The PDK used here is IHP SG13G2 with a modified .lib file: the timing, capacitance and power values were changed, while the .lef, .gds and wire RC files are unchanged. All results below are for the modified .lib, and differ from what the original PDK gives.

==> config.mk <==
export PLATFORM = ihp-sg13g2
export DESIGN_NAME = spi_periph_tx
export DESIGN_NICKNAME = d
export VERILOG_FILES = /design/src/rtl/spi_pkg.sv /design/src/rtl/fifo_sync.sv /design/src/rtl/spi_periph_tx.sv
export SDC_FILE = /design/constraint.sdc
export NUM_CORES = 1
export LEC_CHECK = 0
export BUFFER_PORTS_ARGS = -buffer_cell sg13g2_buf_2
export CAP_MARGIN = 20
export CORE_ASPECT_RATIO = 0.6
export CORE_MARGIN = 35
export CORE_UTILIZATION = 53
export DETAILED_ROUTE_END_ITERATION = 8
export LIB_FILES = /design/modified/sg13g2_stdcell_typ_1p20V_25C.lib
export MAX_ROUTING_LAYER = Metal4
export PLACE_DENSITY = 0.77
export SYNTH_ARGS = -nofsm -noshare
export SYNTH_HDL_FRONTEND = slang
export SYNTH_HIERARCHICAL = 1
export SYNTH_SLANG_ARGS = --single-unit
==> constraint.sdc <==
create_clock -name clk_i -period 1.98 [get_ports clk_i]
set_clock_uncertainty 0.15 [all_clocks]
set_input_delay 0.099 -clock clk_i [delete_from_list [all_inputs] [get_ports clk_i]]
set_output_delay 0.099 -clock clk_i [all_outputs]
set_load 0.05 [all_outputs]
==> src/rtl/spi_pkg.sv <==
// Shared SPI types: mode bundle, synchroniser depth
// and the transmitter state encoding.
package spi_pkg;

  localparam int SPI_SYNC_STAGES = 2;

  typedef struct packed {
    logic cpol;
    logic cpha;
  } spi_mode_t;

  typedef enum logic [1:0] {
    IDLE,
    LOAD,
    SHIFT
  } spi_tx_state_e;

endpackage

==> src/rtl/fifo_sync.sv <==
// Single-clock FIFO, power-of-two depth, registered occupancy.
// Ports: clk_i, rst_i (sync, active-high), push_i/data_i,
// pop_i/data_o (head, show-ahead), full_o, empty_o, level_o.
module fifo_sync #(
  parameter int DATA_W = 8,
  parameter int DEPTH  = 4
) (
  input  logic                       clk_i,
  input  logic                       rst_i,
  input  logic                       push_i,
  input  logic [DATA_W-1:0]          data_i,
  input  logic                       pop_i,
  output logic [DATA_W-1:0]          data_o,
  output logic                       full_o,
  output logic                       empty_o,
  output logic [$clog2(DEPTH):0]     level_o
);

  localparam int AW = $clog2(DEPTH);
  localparam int LW = AW + 1;

  logic [DATA_W-1:0] r_mem [DEPTH];
  logic [AW-1:0]     r_wp;
  logic [AW-1:0]     r_rp;
  logic [LW-1:0]     r_cnt;
  logic              w_push;
  logic              w_pop;

  assign full_o  = (r_cnt == LW'(DEPTH));
  assign empty_o = (r_cnt == '0);
  assign w_push  = push_i & ~full_o;
  assign w_pop   = pop_i & ~empty_o;
  assign data_o  = r_mem[r_rp];
  assign level_o = r_cnt;

  always_ff @(posedge clk_i) begin
    if (rst_i) begin
      r_wp  <= '0;
      r_rp  <= '0;
      r_cnt <= '0;
    end else begin
      if (w_push) r_wp <= r_wp + AW'(1);
      if (w_pop)  r_rp <= r_rp + AW'(1);
      case ({w_push, w_pop})
        2'b10:   r_cnt <= r_cnt + LW'(1);
        2'b01:   r_cnt <= r_cnt - LW'(1);
        default: r_cnt <= r_cnt;
      endcase
    end
  end

  always_ff @(posedge clk_i) begin
    if (w_push) r_mem[r_wp] <= data_i;
  end

endmodule

==> src/rtl/spi_periph_tx.sv <==
// SPI peripheral transmitter: oversampled SCK/CSn, TX FIFO, all modes.
// Ports: clk_i, rst_i, spi_sck_i, spi_csn_i, spi_sd_o, spi_oe_o,
// tx_data_i/tx_valid_i/tx_ready_o, underrun_o, level_o.
module spi_periph_tx
  import spi_pkg::*;
#(
  parameter int              DATA_W     = 8,
  parameter int              FIFO_DEPTH = 4,
  parameter bit              CPOL       = 1'b0,
  parameter bit              CPHA       = 1'b0,
  parameter bit              MSB_FIRST  = 1'b1,
  parameter logic [DATA_W-1:0] FILL     = '0
) (
  input  logic                          clk_i,
  input  logic                          rst_i,
  input  logic                          spi_sck_i,
  input  logic                          spi_csn_i,
  output logic                          spi_sd_o,
  output logic                          spi_oe_o,
  input  logic [DATA_W-1:0]             tx_data_i,
  input  logic                          tx_valid_i,
  output logic                          tx_ready_o,
  output logic                          underrun_o,
  output logic [$clog2(FIFO_DEPTH):0]   level_o
);

  localparam spi_mode_t MODE = '{cpol: CPOL, cpha: CPHA};
  localparam int        CW   = $clog2(DATA_W);

  logic [SPI_SYNC_STAGES-1:0] r_sck_sync;
  logic [SPI_SYNC_STAGES-1:0] r_csn_sync;
  logic                       r_sck_d;
  logic                       r_csn_d;

  spi_tx_state_e r_state;
  spi_tx_state_e w_state_nx;

  logic [DATA_W-1:0] r_shift;
  logic [CW-1:0]     r_cnt;
  logic              r_pend;
  logic              r_sd;
  logic              r_underrun;

  logic w_sck_s, w_csn_s;
  logic w_lead, w_trail;
  logic w_sample, w_launch;
  logic w_csn_fall, w_csn_rise;
  logic w_active, w_load;
  logic w_full, w_empty;
  logic [DATA_W-1:0] w_head;
  logic [DATA_W-1:0] w_word;
  logic [DATA_W-1:0] w_word_sh;
  logic [DATA_W-1:0] w_shift_sh;
  logic              w_word_bit;
  logic              w_shift_bit;

  always_ff @(posedge clk_i) begin
    if (rst_i) begin
      r_sck_sync <= {SPI_SYNC_STAGES{MODE.cpol}};
      r_csn_sync <= {SPI_SYNC_STAGES{1'b1}};
      r_sck_d    <= MODE.cpol;
      r_csn_d    <= 1'b1;
    end else begin
      r_sck_sync <= {r_sck_sync[SPI_SYNC_STAGES-2:0], spi_sck_i};
      r_csn_sync <= {r_csn_sync[SPI_SYNC_STAGES-2:0], spi_csn_i};
      r_sck_d    <= w_sck_s;
      r_csn_d    <= w_csn_s;
    end
  end

  assign w_sck_s    = r_sck_sync[SPI_SYNC_STAGES-1];
  assign w_csn_s    = r_csn_sync[SPI_SYNC_STAGES-1];
  assign w_lead     = (w_sck_s != MODE.cpol) & (r_sck_d == MODE.cpol);
  assign w_trail    = (w_sck_s == MODE.cpol) & (r_sck_d != MODE.cpol);
  assign w_sample   = MODE.cpha ? w_trail : w_lead;
  assign w_launch   = MODE.cpha ? w_lead : w_trail;
  assign w_csn_fall = ~w_csn_s & r_csn_d;
  assign w_csn_rise = w_csn_s & ~r_csn_d;

  // SCK edges count only while selected and shifting.
  assign w_active = (r_state == SHIFT) & ~w_csn_s;

  // A pending reload always lands on a launch edge:
  // trailing for CPHA=0, leading for CPHA=1.
  assign w_load = ((r_state == LOAD) & ~w_csn_rise)
                | (w_active & r_pend & w_launch);

  fifo_sync #(
    .DATA_W (DATA_W),
    .DEPTH  (FIFO_DEPTH)
  ) u_fifo (
    .clk_i   (clk_i),
    .rst_i   (rst_i),
    .push_i  (tx_valid_i),
    .data_i  (tx_data_i),
    .pop_i   (w_load),
    .data_o  (w_head),
    .full_o  (w_full),
    .empty_o (w_empty),
    .level_o (level_o)
  );

  assign w_word      = w_empty ? FILL : w_head;
  assign w_word_bit  = MSB_FIRST ? w_word[DATA_W-1] : w_word[0];
  assign w_word_sh   = MSB_FIRST ? (w_word << 1) : (w_word >> 1);
  assign w_shift_bit = MSB_FIRST ? r_shift[DATA_W-1] : r_shift[0];
  assign w_shift_sh  = MSB_FIRST ? (r_shift << 1) : (r_shift >> 1);

  always_ff @(posedge clk_i) begin
    if (rst_i) r_state <= IDLE;
    else       r_state <= w_state_nx;
  end

  always_comb begin
    w_state_nx = r_state;
    unique case (r_state)
      IDLE:    if (w_csn_fall) w_state_nx = LOAD;
      LOAD:    w_state_nx = SHIFT;
      SHIFT:   w_state_nx = SHIFT;
      default: w_state_nx = IDLE;
    endcase
    if (w_csn_rise) w_state_nx = IDLE;
  end

  always_ff @(posedge clk_i) begin
    if (rst_i) begin
      r_shift    <= '0;
      r_cnt      <= '0;
      r_pend     <= 1'b0;
      r_sd       <= 1'b0;
      r_underrun <= 1'b0;
    end else begin
      r_underrun <= w_load & w_empty;
      if (w_csn_rise) begin
        r_cnt  <= '0;
        r_pend <= 1'b0;
      end else begin
        if (w_load) begin
          r_pend <= 1'b0;
          if (r_state == LOAD) r_cnt <= '0;
          // CPHA=1 frame start: hold the line until the first launch.
          if ((r_state == LOAD) && MODE.cpha) begin
            r_shift <= w_word;
          end else begin
            r_shift <= w_word_sh;
            r_sd    <= w_word_bit;
          end
        end else if (w_active & w_launch) begin
          r_shift <= w_shift_sh;
          r_sd    <= w_shift_bit;
        end
        if (w_active & w_sample) begin
          if (r_cnt == CW'(DATA_W - 1)) begin
            r_cnt  <= '0;
            r_pend <= 1'b1;
          end else begin
            r_cnt <= r_cnt + CW'(1);
          end
        end
      end
    end
  end

  assign spi_sd_o   = r_sd;
  assign spi_oe_o   = (r_state != IDLE);
  assign tx_ready_o = ~w_full;
  assign underrun_o = r_underrun;

endmodule

==> ihp-sg13g2_excerpts/config.mk <==
# From ihp-sg13g2/config.mk (excerpt)
# A value set with ?= is a default, which the design's own settings replace.
export DONT_USE_CELLS += \
sg13g2_lgcp_1 \
sg13g2_sighold \
sg13g2_slgcp_1 \
sg13g2_dfrbp_2
export CORE_MARGIN ?= 17.5
export PLACE_DENSITY ?= 0.65
export MIN_ROUTING_LAYER    ?= Metal2
export MAX_ROUTING_LAYER    ?= Metal5
==> ihp-sg13g2_excerpts/tech.lef <==
# From ihp-sg13g2/lef/sg13g2_tech.lef (excerpt)
LAYER Metal2
  TYPE ROUTING ;
  DIRECTION VERTICAL ;
  PITCH 0.48 ;
  WIDTH 0.20 ;
END Metal2
LAYER Metal3
  TYPE ROUTING ;
  DIRECTION HORIZONTAL ;
  PITCH 0.42 ;
  WIDTH 0.20 ;
END Metal3
LAYER Metal4
  TYPE ROUTING ;
  DIRECTION VERTICAL ;
  PITCH 0.48 ;
  WIDTH 0.20 ;
END Metal4
LAYER Metal5
  TYPE ROUTING ;
  DIRECTION HORIZONTAL ;
  PITCH 0.42 ;
  WIDTH 0.20 ;
END Metal5
# From ihp-sg13g2/lef/sg13g2_stdcell.lef (excerpt)
SITE CoreSite
  CLASS CORE ;
  SIZE 0.48 BY 3.78 ;
END CoreSite
==> ihp-sg13g2_excerpts/setRC.tcl <==
# From ihp-sg13g2/setRC.tcl (excerpt)
# kohm/um and pF/um, for estimates until the routed wires are extracted.
set_layer_rc -layer Metal2 -resistance 2.53519E-03 -capacitance 1.69121E-04
set_layer_rc -layer Metal3 -resistance 1.54329E-03 -capacitance 1.82832E-04
set_layer_rc -layer Metal4 -resistance 6.31424E-04 -capacitance 1.66454E-04
set_layer_rc -layer Metal5 -resistance 6.84051E-04 -capacitance 8.57431E-05
set_wire_rc -signal -resistance 2.07259E-03 -capacitance 1.73072E-04
set_wire_rc -clock -resistance 2.48603E-03 -capacitance 1.44812E-04
==> ihp-sg13g2_excerpts/modified/cells.lib <==
/* modified .lib: these are not the original PDK's values */
/* An excerpt, not the whole library; the values are the modified ones that the flow read. It holds,
   for a selection of cell families, the type with the most total area after synthesis (run 1). Some
   cells of the worst setup path after synthesis (run 1) are included. Some of that path's arcs have
   their delay table, with only the index points near the path's slews and loads. Of an arc's
   conditions, only those that set its delay on the path are kept. Further tables are examples, with
   their first few index points only. Everything else is left out. */
/* /design/modified/sg13g2_stdcell_typ_1p20V_25C.lib (modified) */
library (sg13g2_stdcell_typ_1p20V_25C) {
  delay_model : table_lookup;
  capacitive_load_unit (1,pf);
  leakage_power_unit : "1pW";
  time_unit : "1ns";
  voltage_unit : "1V";
  nom_voltage : 1.2;
  power_lut_template (POWER_7x7ds1) {
    variable_1 : input_transition_time;
    variable_2 : total_output_net_capacitance;
  }
  lu_table_template (TIMING_DELAY_7x7ds1) {
    variable_1 : input_net_transition;
    variable_2 : total_output_net_capacitance;
  }
  power_lut_template (passive_POWER_7x1ds1) {
    variable_1 : input_transition_time;
  }
  cell (sg13g2_a221oi_1) {
    area : 14.5152;
    cell_leakage_power : 96.2922;
    pin (Y) {
      direction : "output";
      function : "!((A1*A2)+(B1*B2)+C1)";
      timing () {
        related_pin : "A2";
        timing_sense : negative_unate;
        timing_type : combinational;
        when : "(A1 * B1 * !B2 * !C1)";
        cell_rise (TIMING_DELAY_7x7ds1) {
          index_1 ("0.0186, 0.0966");
          index_2 ("0.001, 0.0234");
          values ( \
            "0.151835, 0.407397", \
            "0.190577, 0.447748" \
          );
        }
      }
    }
    pin (A1) {
      direction : "input";
      capacitance : 0.00264023;
    }
    pin (A2) {
      direction : "input";
      capacitance : 0.0026722;
    }
    pin (B1) {
      direction : "input";
      capacitance : 0.00260283;
    }
    pin (B2) {
      direction : "input";
      capacitance : 0.00268833;
    }
    pin (C1) {
      direction : "input";
      capacitance : 0.00254175;
    }
  }
  cell (sg13g2_and3_1) {
    area : 12.7008;
    cell_leakage_power : 99.7302;
    pin (X) {
      direction : "output";
      function : "(A*B*C)";
      timing () {
        related_pin : "C";
        timing_sense : positive_unate;
        timing_type : combinational;
        cell_fall (TIMING_DELAY_7x7ds1) {
          index_1 ("0.0966, 0.174, 0.3294");
          index_2 ("0.001, 0.0234");
          values ( \
            "0.123738, 0.19205", \
            "0.153723, 0.223615", \
            "0.197748, 0.27141" \
          );
        }
      }
    }
    pin (A) {
      direction : "input";
      capacitance : 0.00233286;
    }
    pin (B) {
      direction : "input";
      capacitance : 0.00231326;
    }
    pin (C) {
      direction : "input";
      capacitance : 0.00232068;
    }
  }
  cell (sg13g2_buf_4) {
    area : 14.5152;
    pin (X) {
      direction : "output";
      function : "A";
      timing () {
        related_pin : "A";
        timing_sense : positive_unate;
        timing_type : combinational;
        cell_fall (TIMING_DELAY_7x7ds1) {
          index_1 ("0.0186, 0.0966");
          index_2 ("0.001, 0.0936");
          values ( \
            "0.0805535, 0.163373", \
            "0.1288, 0.212921" \
          );
        }
      }
    }
    pin (A) {
      direction : "input";
      capacitance : 0.00470173;
    }
  }
  cell (sg13g2_buf_8) {
    area : 23.5872;
    cell_leakage_power : 457.175;
    pin (X) {
      direction : "output";
      function : "A";
    }
    pin (A) {
      direction : "input";
      capacitance : 0.0108785;
    }
  }
  cell (sg13g2_dfrbpq_1) {
    area : 48.9888;
    cell_leakage_power : 367.572;
    pin (Q) {
      direction : "output";
      function : "IQ";
      timing () {
        related_pin : "CLK";
        timing_sense : non_unate;
        timing_type : rising_edge;
        cell_fall (TIMING_DELAY_7x7ds1) {
          index_1 ("0.0186, 0.0966, 0.174");
          index_2 ("0.001, 0.0234");
          values ( \
            "0.203656, 0.276036", \
            "0.2533, 0.325846", \
            "0.286674, 0.359181" \
          );
        }
      }
    }
    pin (CLK) {
      direction : "input";
      capacitance : 0.00332362;
      internal_power () {
        rise_power (passive_POWER_7x1ds1) {
          index_1 ("0.0186, 0.0966, 0.174");
          values ( \
            "0.00740136, 0.00714254, 0.00716022" \
          );
        }
      }
    }
    pin (D) {
      direction : "input";
      capacitance : 0.00170354;
    }
    pin (RESET_B) {
      direction : "input";
      capacitance : 0.00610399;
    }
    ff (IQ,IQN) {
      clear : "RESET_B'";
      clocked_on : "CLK";
      next_state : "D";
    }
  }
  cell (sg13g2_inv_1) {
    area : 5.4432;
    cell_leakage_power : 23.3112;
    pin (Y) {
      direction : "output";
      function : "!(A)";
      timing () {
        related_pin : "A";
        timing_sense : negative_unate;
        timing_type : combinational;
        cell_fall (TIMING_DELAY_7x7ds1) {
          index_1 ("0.174, 0.3294, 0.6408");
          index_2 ("0.001, 0.0234");
          values ( \
            "0.0917404, 0.276449", \
            "0.116422, 0.369169", \
            "0.150271, 0.506127" \
          );
        }
      }
    }
    pin (A) {
      direction : "input";
      capacitance : 0.00266673;
    }
  }
  cell (sg13g2_mux2_1) {
    area : 18.144;
    cell_leakage_power : 187.218;
    pin (X) {
      direction : "output";
      function : "(!S*A0)+(S*A1)";
      timing () {
        related_pin : "A0";
        timing_sense : positive_unate;
        timing_type : combinational;
        cell_rise (TIMING_DELAY_7x7ds1) {
          index_1 ("0.0186, 0.0966, 0.174");
          index_2 ("0.001, 0.0234, 0.039");
          values ( \
            "0.0855388, 0.162, 0.210062", \
            "0.12399, 0.200812, 0.248977", \
            "0.150155, 0.227944, 0.276265" \
          );
        }
      }
      internal_power () {
        related_pin : "S";
        rise_power (POWER_7x7ds1) {
          index_1 ("0.0186, 0.0966");
          index_2 ("0.001, 0.0234");
          values ( \
            "0.00599067, 0.00624186", \
            "0.00593038, 0.00616884" \
          );
        }
      }
    }
    pin (A0) {
      direction : "input";
      capacitance : 0.00333666;
    }
    pin (A1) {
      direction : "input";
      capacitance : 0.00346153;
    }
    pin (S) {
      direction : "input";
      capacitance : 0.00606037;
    }
  }
  cell (sg13g2_nand2b_1) {
    area : 9.072;
    cell_leakage_power : 73.3123;
    pin (Y) {
      direction : "output";
      function : "!(!A_N*B)";
    }
    pin (A_N) {
      direction : "input";
      capacitance : 0.00291483;
    }
    pin (B) {
      direction : "input";
      capacitance : 0.00393298;
    }
  }
  cell (sg13g2_nand4_1) {
    area : 10.8864;
    pin (Y) {
      direction : "output";
      function : "!(A*B*C*D)";
      timing () {
        related_pin : "D";
        timing_sense : negative_unate;
        timing_type : combinational;
        cell_fall (TIMING_DELAY_7x7ds1) {
          index_1 ("0.0186, 0.0966, 0.174");
          index_2 ("0.001, 0.0234");
          values ( \
            "0.116968, 0.367855", \
            "0.1534, 0.408879", \
            "0.178365, 0.441945" \
          );
        }
      }
    }
    pin (A) {
      direction : "input";
      capacitance : 0.00373234;
    }
    pin (B) {
      direction : "input";
      capacitance : 0.00391344;
    }
    pin (C) {
      direction : "input";
      capacitance : 0.00393779;
    }
    pin (D) {
      direction : "input";
      capacitance : 0.00389914;
    }
  }
  cell (sg13g2_nor2_1) {
    area : 7.2576;
    cell_leakage_power : 48.9249;
    pin (Y) {
      direction : "output";
      function : "!(A+B)";
      internal_power () {
        related_pin : "B";
        rise_power (POWER_7x7ds1) {
          index_1 ("0.0186, 0.0966, 0.174");
          index_2 ("0.001, 0.0234");
          values ( \
            "0.00173909, 0.00206437", \
            "0.00167415, 0.00186717", \
            "0.00179412, 0.00184995" \
          );
        }
      }
    }
    pin (A) {
      direction : "input";
      capacitance : 0.00304068;
    }
    pin (B) {
      direction : "input";
      capacitance : 0.00291906;
    }
  }
  cell (sg13g2_nor2_2) {
    area : 10.8864;
    pin (Y) {
      direction : "output";
      function : "!(A+B)";
      timing () {
        related_pin : "A";
        timing_sense : negative_unate;
        timing_type : combinational;
        cell_rise (TIMING_DELAY_7x7ds1) {
          index_1 ("0.0186, 0.0966");
          index_2 ("0.001, 0.0234");
          values ( \
            "0.0488493, 0.131692", \
            "0.0777828, 0.169754" \
          );
        }
      }
    }
    pin (A) {
      direction : "input";
      capacitance : 0.00580332;
    }
    pin (B) {
      direction : "input";
      capacitance : 0.00560432;
    }
  }
  cell (sg13g2_o21ai_1) {
    area : 9.072;
    cell_leakage_power : 91.1808;
    pin (Y) {
      direction : "output";
      function : "!((A1+A2)*B1)";
      timing () {
        related_pin : "A1";
        timing_sense : negative_unate;
        timing_type : combinational;
        cell_rise (TIMING_DELAY_7x7ds1) {
          index_1 ("0.0186, 0.0966, 0.174");
          index_2 ("0.001, 0.0234, 0.039");
          values ( \
            "0.0922413, 0.308605, 0.456758", \
            "0.131581, 0.353324, 0.501867", \
            "0.15716, 0.391596, 0.540683" \
          );
        }
      }
    }
    pin (A1) {
      direction : "input";
      capacitance : 0.00374242;
    }
    pin (A2) {
      direction : "input";
      capacitance : 0.00370807;
    }
    pin (B1) {
      direction : "input";
      capacitance : 0.00356269;
    }
  }
  cell (sg13g2_or2_1) {
    area : 9.072;
    cell_leakage_power : 85.0223;
    pin (X) {
      direction : "output";
      function : "(A+B)";
      timing () {
        related_pin : "A";
        timing_sense : positive_unate;
        timing_type : combinational;
        cell_rise (TIMING_DELAY_7x7ds1) {
          index_1 ("0.0186, 0.0966, 0.174");
          index_2 ("0.001, 0.0234");
          values ( \
            "0.0901867, 0.195746", \
            "0.149649, 0.256045", \
            "0.187995, 0.295782" \
          );
        }
      }
    }
    pin (A) {
      direction : "input";
      capacitance : 0.00244406;
    }
    pin (B) {
      direction : "input";
      capacitance : 0.00227415;
    }
  }
  cell (sg13g2_tiehi) {
    area : 7.2576;
    cell_leakage_power : 27.2911;
    pin (L_HI) {
      direction : "output";
      function : "1";
    }
  }
  cell (sg13g2_xnor2_1) {
    area : 14.5152;
    cell_leakage_power : 114.913;
    pin (Y) {
      direction : "output";
      function : "!(A^B)";
      timing () {
        related_pin : "A";
        timing_sense : non_unate;
        timing_type : combinational;
        cell_rise (TIMING_DELAY_7x7ds1) {
          index_1 ("0.0186, 0.0966, 0.174");
          index_2 ("0.001, 0.0234, 0.039");
          values ( \
            "0.08377, 0.287079, 0.425574", \
            "0.126184, 0.336618, 0.475674", \
            "0.152533, 0.379405, 0.519662" \
          );
        }
      }
    }
    pin (A) {
      direction : "input";
      capacitance : 0.00545314;
    }
    pin (B) {
      direction : "input";
      capacitance : 0.00493566;
    }
  }
}
The following results are with the modified .lib, not the original.
Word level (Yosys, flattened, before mapping) --
Memory sizes are Yosys's and may differ from the RTL's. A register that Yosys moved wholly into a read port is not among the register bits. Cells that the tools add are included.
Cells by class: add/sub/neg operators 5, eq/ne operators 7, muxes and demuxes 19, bitwise gates (word level) 21, reduce and logical (&&, ||, !) cells 11
Operator list (number):
- 8-bit two-way mux | 3
- 1-bit AND | 13
- 3-bit two-way mux | 4
- 2-bit nonzero test | 5
- 1-bit two-way mux | 7
- 1-bit inverter | 7
- 3-bit by 1-bit adder with 3-bit output, second input constant | 2
- 3-bit equality test, second input constant | 2
- 2-bit two-way mux | 3
- 3-bit one-hot mux with 2 select lines | 1
- 2-bit by 1-bit adder with 2-bit output, second input constant | 2
- 2-bit by 1-bit equality test with 1-bit output, second input constant | 2
- 2-bit equality test, second input constant | 2
- 2-bit one-hot mux with 2 select lines | 1
- 2-bit AND reduction | 2
- 2-bit OR reduction | 2
- 3-bit zero test | 1
- 3-bit by 1-bit subtractor with 3-bit output, second input constant | 1
- 2-bit zero test | 1
- 2-bit != test, second input constant | 1
- 1-bit OR | 1
Storage, ports and cells: register bits 29, memory bits (writable) 32, input bits 13, output and inout bits 7, logic and storage cells 77, memories kept 1
Memory list:
- u_fifo.r_mem | depth 4, bits a word 8, read ports 1, clocked after Yosys merged registers in 1, write ports 1, line fifo_sync.sv:22 | logic [DATA_W-1:0] r_mem [DEPTH];

Logic depth before layout (Yosys ltp) --
Gate-level depths: netlist (run 1).
depth in word-level cells 8, mapped depth 9, gate-level depth less buffers 8

Hierarchy --
Netlist (run 1), hierarchy kept.
By module, submodules not included:
- fifo_sync | instances 1, cells each 133, area an instance 3416.5 µm², sequential area each 2008.5 µm²
- spi_periph_tx | instances 1, cells each 92, area an instance 1707.3 µm², sequential area each 1028.8 µm²

Worst setup path before layout (run 1) --
No wires, ideal clock.
path type reg-to-reg, start point reg r_state[0], end point reg u_fifo.r_cnt[1] (netlist: u_fifo/level_o[1]), setup time 0.172 ns, arrival time 1.885 ns, data required time 1.658 ns, path slack -0.227 ns, cell stages (with the launch flop) 10, path buffers 1, clock period less this slack 2.207 ns, path through dfrbpq_1 > nor2_2 > nand4_1 > nor2b_1 > buf_4 > nor2_1 > inv_1 > and3_1 > a221oi_1 > nor2b_1
Between the ends: cells in the longest elaborated chain, start to end 8, elaborated cells between the ends (all ways) 12, classes of those cells 4 x eq/ne; 1 x mux; 6 x bitwise; 1 x reduce/logical
RTL lines:
- start: declaration | line spi_periph_tx.sv:35 | spi_tx_state_e r_state;
- start signal: assignment | line spi_periph_tx.sv:111 | else r_state <= w_state_nx;
- 2-bit equality test | line spi_periph_tx.sv:81 | assign w_active = (r_state == SHIFT) & ~w_csn_s;
- 1-bit AND | line spi_periph_tx.sv:81
- 1-bit AND (2 in series) | line spi_periph_tx.sv:86 | | (w_active & r_pend & w_launch);
- 1-bit OR * | line spi_periph_tx.sv:86
- named net w_load | line spi_periph_tx.sv:48 | logic w_active, w_load;
- 1-bit AND * | line fifo_sync.sv:32 | assign w_pop = pop_i & ~empty_o;
- 2-bit by 1-bit equality test with 1-bit output or 2-bit equality test (tied branches) | line fifo_sync.sv:44 | case ({w_push, w_pop})
- 3-bit one-hot mux with 2 select lines or 2-bit nonzero test (tied branches)
- end signal: assignment | line fifo_sync.sv:45 | 2'b10: r_cnt <= r_cnt + LW'(1);
- end signal: assignment | line fifo_sync.sv:46 | 2'b01: r_cnt <= r_cnt - LW'(1);
- end signal: assignment | line fifo_sync.sv:47 | default: r_cnt <= r_cnt;
- end: declaration | line fifo_sync.sv:25 | logic [LW-1:0] r_cnt;
Mark *: on every way through the listed nets, which the timed path passes. The rest lies on a longest branch. A chain may end at the register's enable or synchronous reset.

Final worst setup path (run 1) --
start point reg r_state[0], end point reg u_fifo.r_cnt[0] (netlist: u_fifo/level_o[0])
Same word-level chain as after synthesis.

Use of the excerpt's cells after synthesis (run 1) --
Instances and area:
- dfrbpq_1 | number 62, total area 3037.3 µm²
- mux2_1 | number 33, total area 598.8 µm²
- nor2_1 | number 27, total area 196.0 µm²
- a221oi_1 | number 8, total area 116.1 µm²
- buf_8 | number 2, total area 47.2 µm²
- nand2b_1 | number 5, total area 45.4 µm²
- o21ai_1 | number 5, total area 45.4 µm²
- xnor2_1 | number 3, total area 43.5 µm²
- and3_1 | number 3, total area 38.1 µm²
- inv_1 | number 7, total area 38.1 µm²
- or2_1 | number 4, total area 36.3 µm²
- nand4_1 | number 2, total area 21.8 µm²
- nor2_2 | number 2, total area 21.8 µm²
- buf_4 | number 1, total area 14.5 µm²
- tiehi | number 2, total area 14.5 µm²
- types not in the excerpt (19) | number 59, total area 809.2 µm²
- all cells | number 225, total area 5123.8 µm²

Slew, load and delay along the worst setup path after synthesis (run 1) --
No wires, ideal clock.
Launch: path type reg-to-reg, clock arrival at the launching flip-flop 0.0000 ns
Arcs:
- dfrbpq_1 | arc CLK -> Q, edges rise -> fall, slew at the input 0.0000 ns, load 0.0164 pF, cell delay 0.2414 ns
- nor2_2 | arc A -> Y, edges fall -> rise, slew at the input 0.0772 ns, load 0.0128 pF, cell delay 0.1179 ns
- nand4_1 | arc D -> Y, edges rise -> fall, slew at the input 0.0944 ns, load 0.0094 pF, cell delay 0.2483 ns
- nor2b_1 | arc B_N -> Y, edges fall -> fall, slew at the input 0.2169 ns, load 0.0070 pF, cell delay 0.1688 ns
- buf_4 | arc A -> X, edges fall -> fall, slew at the input 0.0505 ns, load 0.0273 pF, cell delay 0.1240 ns
- nor2_1 | arc A -> Y, edges fall -> rise, slew at the input 0.0470 ns, load 0.0223 pF, cell delay 0.2200 ns
- inv_1 | arc A -> Y, edges rise -> fall, slew at the input 0.2576 ns, load 0.0150 pF, cell delay 0.2431 ns
- and3_1 | arc C -> X, edges fall -> fall, slew at the input 0.1766 ns, load 0.0108 pF, cell delay 0.1850 ns
- a221oi_1 | arc A2 -> Y, edges fall -> rise, slew at the input 0.0590 ns, load 0.0023 pF, cell delay 0.1867 ns
- nor2b_1 | arc B_N -> Y, edges rise -> rise, slew at the input 0.1371 ns, load 0.0017 pF, cell delay 0.1498 ns
At the end point: arrival time 1.8850 ns, data required time 1.6582 ns, path slack -0.2268 ns

The following results are with the modified .lib, not the original.
==> results.cfg, run 1 <==
[final_layout]
nNetsFinal = 359
syn2layout_area_growth_pct = 25.2
final_cell_area_sq_um = 6420
antenna-diode-count = 0
final_cells = 346
layout-drive-gt1-share_pct = 17.3

[critical_path]
reg2reg_depth = 9
path_common_cell = nor2_2
crit_end = u_fifo/level_o[0]$_SDFFE_PP0P_
worstSetupEndpointType = flop
r2r_slack_ps = 90
path_depth = 9
start_kind = flop
cp_num_buf_inv = 1
cp_cell_sequence = nor2_2, nand4_1, nor2b_2, nor2_2, buf_1, nand3_1, o21ai_1, or3_2, a21oi_2
arrival_ps = 2070
max_stage_delay_ps = 270
cp_top_family = simple AND/OR/NAND/NOR gates
r2r-end = u_fifo/level_o[0]$_SDFFE_PP0P_
crit_type = reg -> reg
worstSetupStartpoint = r_state[0]$_SDFFE_PP0P_
crit_slowest_cell = dfrbpq_2
cp_max_fo = 5
r2r_start = r_state[0]$_SDFFE_PP0P_
cp.required_ps = 2160

[sta]
setup_viol = 0
fin_ws_ps = 88.4
max-slew-margin-rel_pct = 76.1
tightest_slew_ps = 598
drv_fanout = 1
worst_hold_slack_ps = 175
finalCriticalPeriod_ps = 1890
finalCritPeriodShare_pct = 95.5
hold_viol_final = 0
finalMaxSlewViolations = 0
max_freq_mhz = 529

[floorplanning]
fp.dieH_microns = 146
taps = 0
initial_utilization_pct = 56.3
rows = 19
coreArea_sq_um = 9100
ios = 20
die-area_sq_um = 28800
die_w_microns = 197

[clocking]
cts_tree = built
cts_sinks = 62
root_buffer = buf_4
cts_max_level = 4
cts_inserted_buffers = 17
clk_pin_slew_ps = 50
insertion_delay_ps = 490
clockBufferDepth = 2

[power]
finalPower_w = 0.00250
pwr_density_cell_nw_per_um2 = 390
cellLeakagePower_nw = 115
vdd_drop_max_mv = 5.69

[placement]
routabilityCongestion = 0.587
dp.cells = 311
pre_cts_ws_ps = 55.8
dpl_cell_area_sq_um = 5760
port_buffers = 19
hpwl_mm = 5.92

[logic_synthesis]
postSynthCellCount = 225
avgSynthCellArea_sq_um = 22.8
yosysWarnings = 4
syn_area_sq_um = 5120
ys_seq_elements = 62
yosysUniqueCellTypes = 34
synth_seq_area_share_pct = 59.3

[detailed_routing]
routedWlPerCell_microns = 22.8
drt-pass1-iter-count = 4
drt_wl_total_mm = 7.88
via_count = 1860
drc = 0
via_per_inst = 5.38
ant_nets = 0
drtIter0Drc = 118

[global_routing]
grt_pass1_wl_mm = 12.5
grt_pass1_vias = 2039
track_usage_pct = 5.30
antenna_found_initial = 0
grt_max_degree = 17
grt_overflow = 0

[outcome]
failed_checks = max-fanout violations
status = finished with violations

[flow_run]
drv_cap = 0

[min_path]
holdCritPathClass = in -> reg
how the worst min path moves through the flow:
stage / start / depth (start not counted) / slack, ps / to
3_3_place_gp: spi_sck_i / 2 / 160 / r_sck_sync[0]$_SDFF_PP0_
5_1_grt: spi_csn_i / 3 / 180 / r_csn_sync[0]$_SDFF_PP1_
4_1_cts: spi_csn_i / 3 / 160 / r_csn_sync[0]$_SDFF_PP1_
2_1_floorplan: rst_i / 1 / 20 / u_fifo/level_o[0]$_SDFFE_PP0P_
3_5_place_dp: spi_sck_i / 2 / 160 / r_sck_sync[0]$_SDFF_PP0_
6_report: spi_csn_i / 3 / 180 / r_csn_sync[0]$_SDFF_PP1_
report_power, final:
group          switching, W  internal, W
Sequential        0.0000792      0.00131
Combinational      0.000102     0.000116
Clock              0.000401     0.000494
stage by stage:
| stage | TNS (ps) | utilization (%) |
|---|---|---|
| after CTS | 0 | 70.1 |
| after detailed placement | 0 | 63.2 |
| final | 0 | 70.5 |
| after global placement | 0 | 63.2 |
| after floorplan | 0 | - |
| after global routing | -7.19 | 70.5 |
cells in the final DEF, fill, tap and decap left out, types with 5 or more instances in the layout:
| master | instances |
|---|---|
| a21oi_1 | 7 |
| o21ai_1 | 5 |
| nand2b_1 | 5 |
| buf_2 | 25 |
| tiehi | 62 |
| dlygate4sd3_1 | 13 |
| nor3_1 | 10 |
| a221oi_1 | 8 |
| nor2b_1 | 6 |
| buf_8 | 16 |
| mux2_1 | 33 |
| buf_1 | 14 |
| dfrbpq_1 | 58 |
| inv_1 | 5 |
| mux4_1 | 8 |
| nor2_1 | 26 |
synth_stat cells (all sizes together):
| cell type | instances | share of area (%) |
|---|---|---|
| dfrbpq | 62 | 59 |
| mux2 | 33 | 12 |
| nor2 | 29 | 4.2 |
| nor3 | 10 | 1.8 |
| a21oi | 9 | 1.7 |
| a221oi | 8 | 2.3 |
| buf | 8 | 2.0 |
| mux4 | 8 | 5.9 |
| nor2b | 8 | 1.5 |
| inv | 7 | 0.74 |
| nand2b | 7 | 1.5 |
| o21ai | 5 | 0.89 |
| or2 | 5 | 0.92 |
| nand2 | 4 | 0.57 |
| and3 | 3 | 0.74 |
| nand3b | 3 | 0.74 |
| xnor2 | 3 | 0.85 |
| nand3 | 2 | 0.35 |
| nand4 | 2 | 0.42 |
| nor4 | 2 | 0.42 |
| tiehi | 2 | 0.28 |
| a22oi | 1 | 0.21 |
| and2 | 1 | 0.18 |
| and4 | 1 | 0.28 |
| or3 | 1 | 0.28 |
| xor2 | 1 | 0.28 |
layout make-up:
| cell class | count | area [sq um] |
|---|---|---|
| tie | 62 | 450 |
| multi-input combinational | 146 | 1950 |
| timing repair buffer | 50 | 523 |
| inverter | 7 | 45.4 |
| sequential | 62 | 3040 |
| fill | 412 | 2680 |
| clock buffer | 19 | 410 |
flip-flops by register name (all words and copies together) (netlist names), 2 cells and up, named ones only:
register,cells
r_csn_sync,2
r_sck_sync,2
u_fifo/r_mem,32
u_fifo/r_wp,2
r_state,2
u_fifo/level_o,3
u_fifo/r_rp,2
r_cnt,3
r_shift,7
logic make-up (layout without fill, tap and decap cells):
| family | after synthesis | after routing | share of synthesized area, % |
|---|---|---|---|
| AO/OA/AOI/OAI | 23 | 23 | 5.06 |
| buffers and inverters | 15 | 76 | 2.73 |
| AND/OR/NAND/NOR | 78 | 78 | 13.9 |
| multiplexers | 41 | 41 | 17.6 |
| XOR/XNOR | 4 | 4 | 1.13 |
| flip-flops | 62 | 62 | 59.3 |
| other | 2 | 62 | 0.283 |
what timing repair did:
item                       CTS  global route
hold endpoints to repair    49             0
hold buffers                13             0
resized for setup            0             8
setup endpoints to repair    0             5
setup buffers                0             3
worst min-delay path, stage by stage:
cell and delay, ps:
dlygate4sd3_1 450, buf_2 90, or2_1 90
routing by layer:
layer   track usage (%)  share of wire [%]  wire [microns]  vias up
Metal2             8.19                 51            3980      809
Metal3             7.23                 49            3880        8
Metal5                -                  0               0        -
Metal4                0               0.23              18        0
Metal1                -                  -               -     1043
Power figures use the tool's default switching activity.
==> run 2: changes to the inputs <==
--- a/config.mk
+++ b/config.mk
@@ -10,5 +10,5 @@
 export CORE_ASPECT_RATIO = 0.6
 export CORE_MARGIN = 35
-export CORE_UTILIZATION = 53
+export CORE_UTILIZATION = 55
 export DETAILED_ROUTE_END_ITERATION = 8
 export LIB_FILES = /design/modified/sg13g2_stdcell_typ_1p20V_25C.lib
==> constraint.sdc (replaced) <==
create_clock -name clk_i -period 2.2 [get_ports clk_i]
set_clock_uncertainty 0.15 [all_clocks]
set_input_delay 0.22 -clock clk_i [delete_from_list [all_inputs] [get_ports clk_i]]
set_output_delay 0.22 -clock clk_i [all_outputs]
set_load 0.05 [all_outputs]
The following results are with the modified .lib, not the original.
==> results.cfg, run 2 (synthesis gave the netlist of run 1 again) <==
[outcome]
status = finished with violations
failed_checks = max-fanout violations

[power]
finalPower_w = 0.00224
pwr_density_cell_nw_per_um2 = 350
vdd_drop_max_mv = 3.32
cellLeakagePower_nw = 110

[sta]
setup_viol = 0
rsz0062_at_grt = false
finalCriticalPeriod_ps = 2000
finalCritPeriodShare_pct = 91.1
drv_fanout = 1
tightest_slew_ps = 454
finalMaxSlewViolations = 0
max-slew-margin-rel_pct = 81.9
max_freq_mhz = 499
hold_viol_final = 0
fin_tns_setup_ps = 0

[detailed_routing]
drc = 0
wl_metal2_mm = 4.02
drtIter0Drc = 92
routedWlPerCell_microns = 22.8
dr.max_layer_used = Metal4
dr_wl_metal3_mm = 3.82
wl_metal4_microns = 59
drt_wl_total_mm = 7.90
drt-pass1-iter-count = 4
via_per_inst = 5.28
via_count = 1832
ant_nets = 0

[final_layout]
antenna-diode-count = 0
reg.largest.list = u_fifo/r_mem (32), r_shift (7)
syn2layout_area_growth_pct = 24.9
regMostFlops = u_fifo/r_mem
multi_input_comb_area_sq_um = 1940
final_util_pct = 71.7
final_cell_area_sq_um = 6400
final_cell_mix = dfrbpq_1, tiehi, mux2_1, nor2_1, buf_2
nNetsFinal = 360
regArea_sq_um = 3040
fill_cells = 396
layout-drive-gt1-share_pct = 14.7
final_cells = 347
largest_register_ffs = 32

[placement]
dpl_cell_area_sq_um = 5750
hpwl_mm = 5.90
routabilityCongestion = 0.598
port_buffers = 19
dp.cells = 311

[floorplanning]
rows = 19
fp.dieH_microns = 145
ios = 20
initial_utilization_pct = 57.4
die-area_sq_um = 28200
die_w_microns = 195
taps = 0
coreArea_sq_um = 8930

[critical_path]
crit_type = reg -> reg
arrival_ps = 2170
cp_max_fo = 5
start_kind = flop
max_stage_delay_ps = 300
cp.required_ps = 2360
crit_slowest_cell = or3_2
cp_cell_sequence = nor2_2, nand4_1, nor2b_1, nor2_2, buf_1, mux2_1, nor2_1, or3_2, a21oi_1
path_common_cell = nor2_2
worstSetupEndpointType = flop

[global_routing]
grt_overflow = 0
grt_pass1_vias = 2047
track_usage_pct = 5.44
grt_pass1_wl_mm = 12.7
grt_max_degree = 17
antenna_found_initial = 0

[flow_run]
drv_cap = 0

[clocking]
cts_sinks = 62
cts_tree = built
root_buffer = buf_4
clk_pin_slew_ps = 50
cts_max_level = 4
cts_inserted_buffers = 17
insertion_delay_ps = 490
clockBufferDepth = 2

[min_path]
holdCritPathClass = in -> reg
[run 2: changes by cell type in the layout (fill, tap and decap cells not counted), sizes merged]
cell,previous run,this run
dlygate4sd3,13,12
buf,56,58
[run 2: cell type report]
type | count | share of cell area, %
inverter | 7 | 0.624
tie | 62 | 7.03
clock buffer | 19 | 6.41
multi-input combinational | 146 | 30.3
timing repair buffer | 51 | 8.20
sequential | 62 | 47.5
[run 2: timing repair]
action | 4_1_cts | 5_1_grt
endpoints found under the hold margin | 38 | 0
gates resized for setup | 1 | 0
setup endpoints to repair | 4 | 5
setup buffers | 0 | 5
cloned | 0 | 0
pin swaps | 0 | 2
hold buffers | 12 | 0
[run 2: per-layer routing]
metal | vias up | GRT usage [%]
Metal4 | 0 | 0
Metal1 | 1045 | -
Metal5 | - | -
Metal2 | 773 | 8.95
Metal3 | 14 | 6.97
[run 2: critical path: cells and delay by family (launching register included)]
kind                   cells  cell delay [ps]
AND/OR/NAND/NOR            6             1060
flip-flops                 1              280
buffers and inverters      1              150
multiplexers               1              110
AO/OA/AOI/OAI              1              100
[run 2: path summary, 6_finish.rpt]
| path | startpoint | endpoint | slack, ps | cells after the start |
|---|---|---|---|---|
| max | r_state[0]$_SDFFE_PP0P_ | u_fifo/level_o[0]$_SDFFE_PP0P_ | 200 | 9 |
| min reg2reg | r_sck_sync[0]$_SDFF_PP0_ | r_sck_sync[1]$_SDFF_PP0_ | 210 | 1 |
| min | tx_valid_i | u_fifo/level_o[2]$_SDFFE_PP0P_ | 70 | 4 |
| max reg2reg | r_state[0]$_SDFFE_PP0P_ | u_fifo/level_o[0]$_SDFFE_PP0P_ | 200 | 9 |
[run 2: where the power goes]
| part | switching, W | internal [W] |
|---|---|---|
| Combinational | 0.0000911 | 0.000103 |
| Sequential | 0.0000705 | 0.00118 |
| Clock | 0.000350 | 0.000445 |
[run 2: through the flow]
step	hold slack (ps)	worst slack (ps)
finish	70.7	195
global placement	190	140
floorplan	141	68.8
global route	86.5	55.1
CTS	50.7	111
detailed placement	197	-26.0
==> run 3: changes to the inputs <==
- CTS_BUF_LIST: not set -> sg13g2_buf_4 sg13g2_buf_8 sg13g2_buf_16
The following results are with the modified .lib, not the original.
==> results.cfg, run 3 (synthesis gave the netlist of run 1 again) <==
[outcome]
status = finished with violations
failed_checks = max-fanout violations

[critical_path]
start_kind = flop
cp_num_buf_inv = 1
cp_max_fo = 5
cp_top_family = simple AND/OR/NAND/NOR gates
cp.required_ps = 2570
worstSetupEndpointType = flop
path_common_cell = nor2_2
arrival_ps = 2400
crit_type = reg -> reg
crit_slowest_cell = or3_2
max_stage_delay_ps = 300
cp_cell_sequence = nor2_2, nand4_1, nor2b_1, nor2_2, buf_1, mux2_1, nor2_1, or3_2, a21oi_1

[detailed_routing]
routedWlPerCell_microns = 23.4
drc = 0
drt_wl_total_mm = 8.17
via_count = 1855
drt-pass1-iter-count = 4
via_per_inst = 5.32
ant_nets = 0
drtIter0Drc = 81

[sta]
finalCritPeriodShare_pct = 92.1
tightest_slew_ps = 517
fin_ws_ps = 174
finalMaxSlewViolations = 0
max-slew-margin-rel_pct = 79.4
rsz0062_at_grt = false
hold_viol_final = 0
setup_viol = 0
drv_fanout = 1
finalCriticalPeriod_ps = 2030
max_freq_mhz = 494
worst_hold_slack_ps = 66.3

[final_layout]
final_cell_mix = dfrbpq_1, tiehi, mux2_1, nor2_1, buf_2
largest_register_ffs = 32
reg.largest.list = u_fifo/r_mem (32), r_shift (7)
antenna-diode-count = 0
regMostFlops = u_fifo/r_mem
syn2layout_area_growth_pct = 32.0
fill_cells = 359
final_cell_area_sq_um = 6760
regArea_sq_um = 3040
final_util_pct = 75.8
multi_input_comb_area_sq_um = 1940
nNetsFinal = 362
layout-drive-gt1-share_pct = 14.3

[power]
p_clk_share_pct = 48.7
p_seq_share_pct = 44.3
p_int_w = 0.00219
p_sw_share_pct = 22.4
vdd_drop_max_mv = 9.95
switchingPower_w = 0.000631
pwr-share-comb_pct = 7.0
pwr_density_cell_nw_per_um2 = 417
cellLeakagePower_nw = 108

[clocking]
cts_tree = built
cts_inserted_buffers = 17
cts_sinks = 62
insertion_delay_ps = 700
clockBufferDepth = 2
root_buffer = buf_4
cts_max_level = 4
clk_pin_slew_ps = 50

[global_routing]
grt_overflow = 0
grt_pass1_vias = 2071
grt_pass1_wl_mm = 13.0
grt_max_degree = 17
antenna_found_initial = 0
track_usage_pct = 5.49

[placement]
routabilityCongestion = 0.598
hpwl_mm = 5.90
port_buffers = 19
dpl_cell_area_sq_um = 5750
pre_cts_ws_ps = -26.0

[floorplanning]
rows = 19
die-area_sq_um = 28200
fp.dieH_microns = 145
coreArea_sq_um = 8930
initial_utilization_pct = 57.4
die_w_microns = 195
ios = 20
taps = 0

[flow_run]
drv_cap = 0

[min_path]
holdCritPathClass = in -> reg
## run 3: changes by cell type in the layout (fill, tap and decap cells not counted)
cell,delta
buf_16,+16
buf_8,-16
inv_1,+2
buf_2,-1
dlygate4sd3_1,+1
## run 3: metrics by stage
step	cells	power, W	TNS [ps]
2_1_floorplan	285	0.00138	0
3_3_place_gp	311	0.00144	0
3_5_place_dp	311	0.00145	-81.5
4_1_cts	343	0.00284	0
5_1_grt	349	0.00293	0
6_report	349	0.00282	0
## run 3: area by class of cell
cell class              count  share of cell area (%)
repair buffers             53                    8.13
clock buffers              17                    10.9
inverters                   7                   0.590
flip-flops and latches     62                    44.9
clock inverters             2                   0.161
multi-input cells         146                    28.6
tie cells                  62                    6.65
## run 3: layer usage
metal,track usage (%),vias to the layer above,wire length [microns]
Metal1,-,1048,-
Metal5,-,-,0
Metal2,9.03,798,4240
Metal4,0,0,34
Metal3,7.04,9,3890
## run 3: what timing repair did
action                                  in CTS  in global routing
hold buffers                                13                  0
setup buffers                                0                  6
gates resized for setup                      1                  0
pin swaps                                    0                  3
endpoints found under the setup margin       4                  6
hold endpoints to repair                    46                  0
## run 3: final timing paths
check,from,to,slack (ps),cells after the start
min reg2reg,r_sck_sync[0]$_SDFF_PP0_,r_sck_sync[1]$_SDFF_PP0_,210,1
min,spi_sck_i,r_sck_sync[0]$_SDFF_PP0_,70,3
max reg2reg,r_state[0]$_SDFFE_PP0P_,u_fifo/level_o[0]$_SDFFE_PP0P_,170,9
max,r_state[0]$_SDFFE_PP0P_,u_fifo/level_o[0]$_SDFFE_PP0P_,170,9
## run 3: worst register-to-register path: stages, from the launching register on
cell and delay [ps]:
dfrbpq_1 280, nor2_2 140, nand4_1 230, nor2b_1 180, nor2_2 170, buf_1 150
mux2_1 110, nor2_1 50, or3_2 300, a21oi_1 100
## run 3: power by group through the flow
stage	Clock (W)	Sequential [W]	Combinational [W]
after floorplan	0	0.00125	0.000137
after global routing	0.00145	0.00126	0.000216
after CTS	0.00139	0.00125	0.000196
after detailed placement	0	0.00127	0.000180
final	0.00137	0.00125	0.000197
after global placement	0	0.00126	0.000178
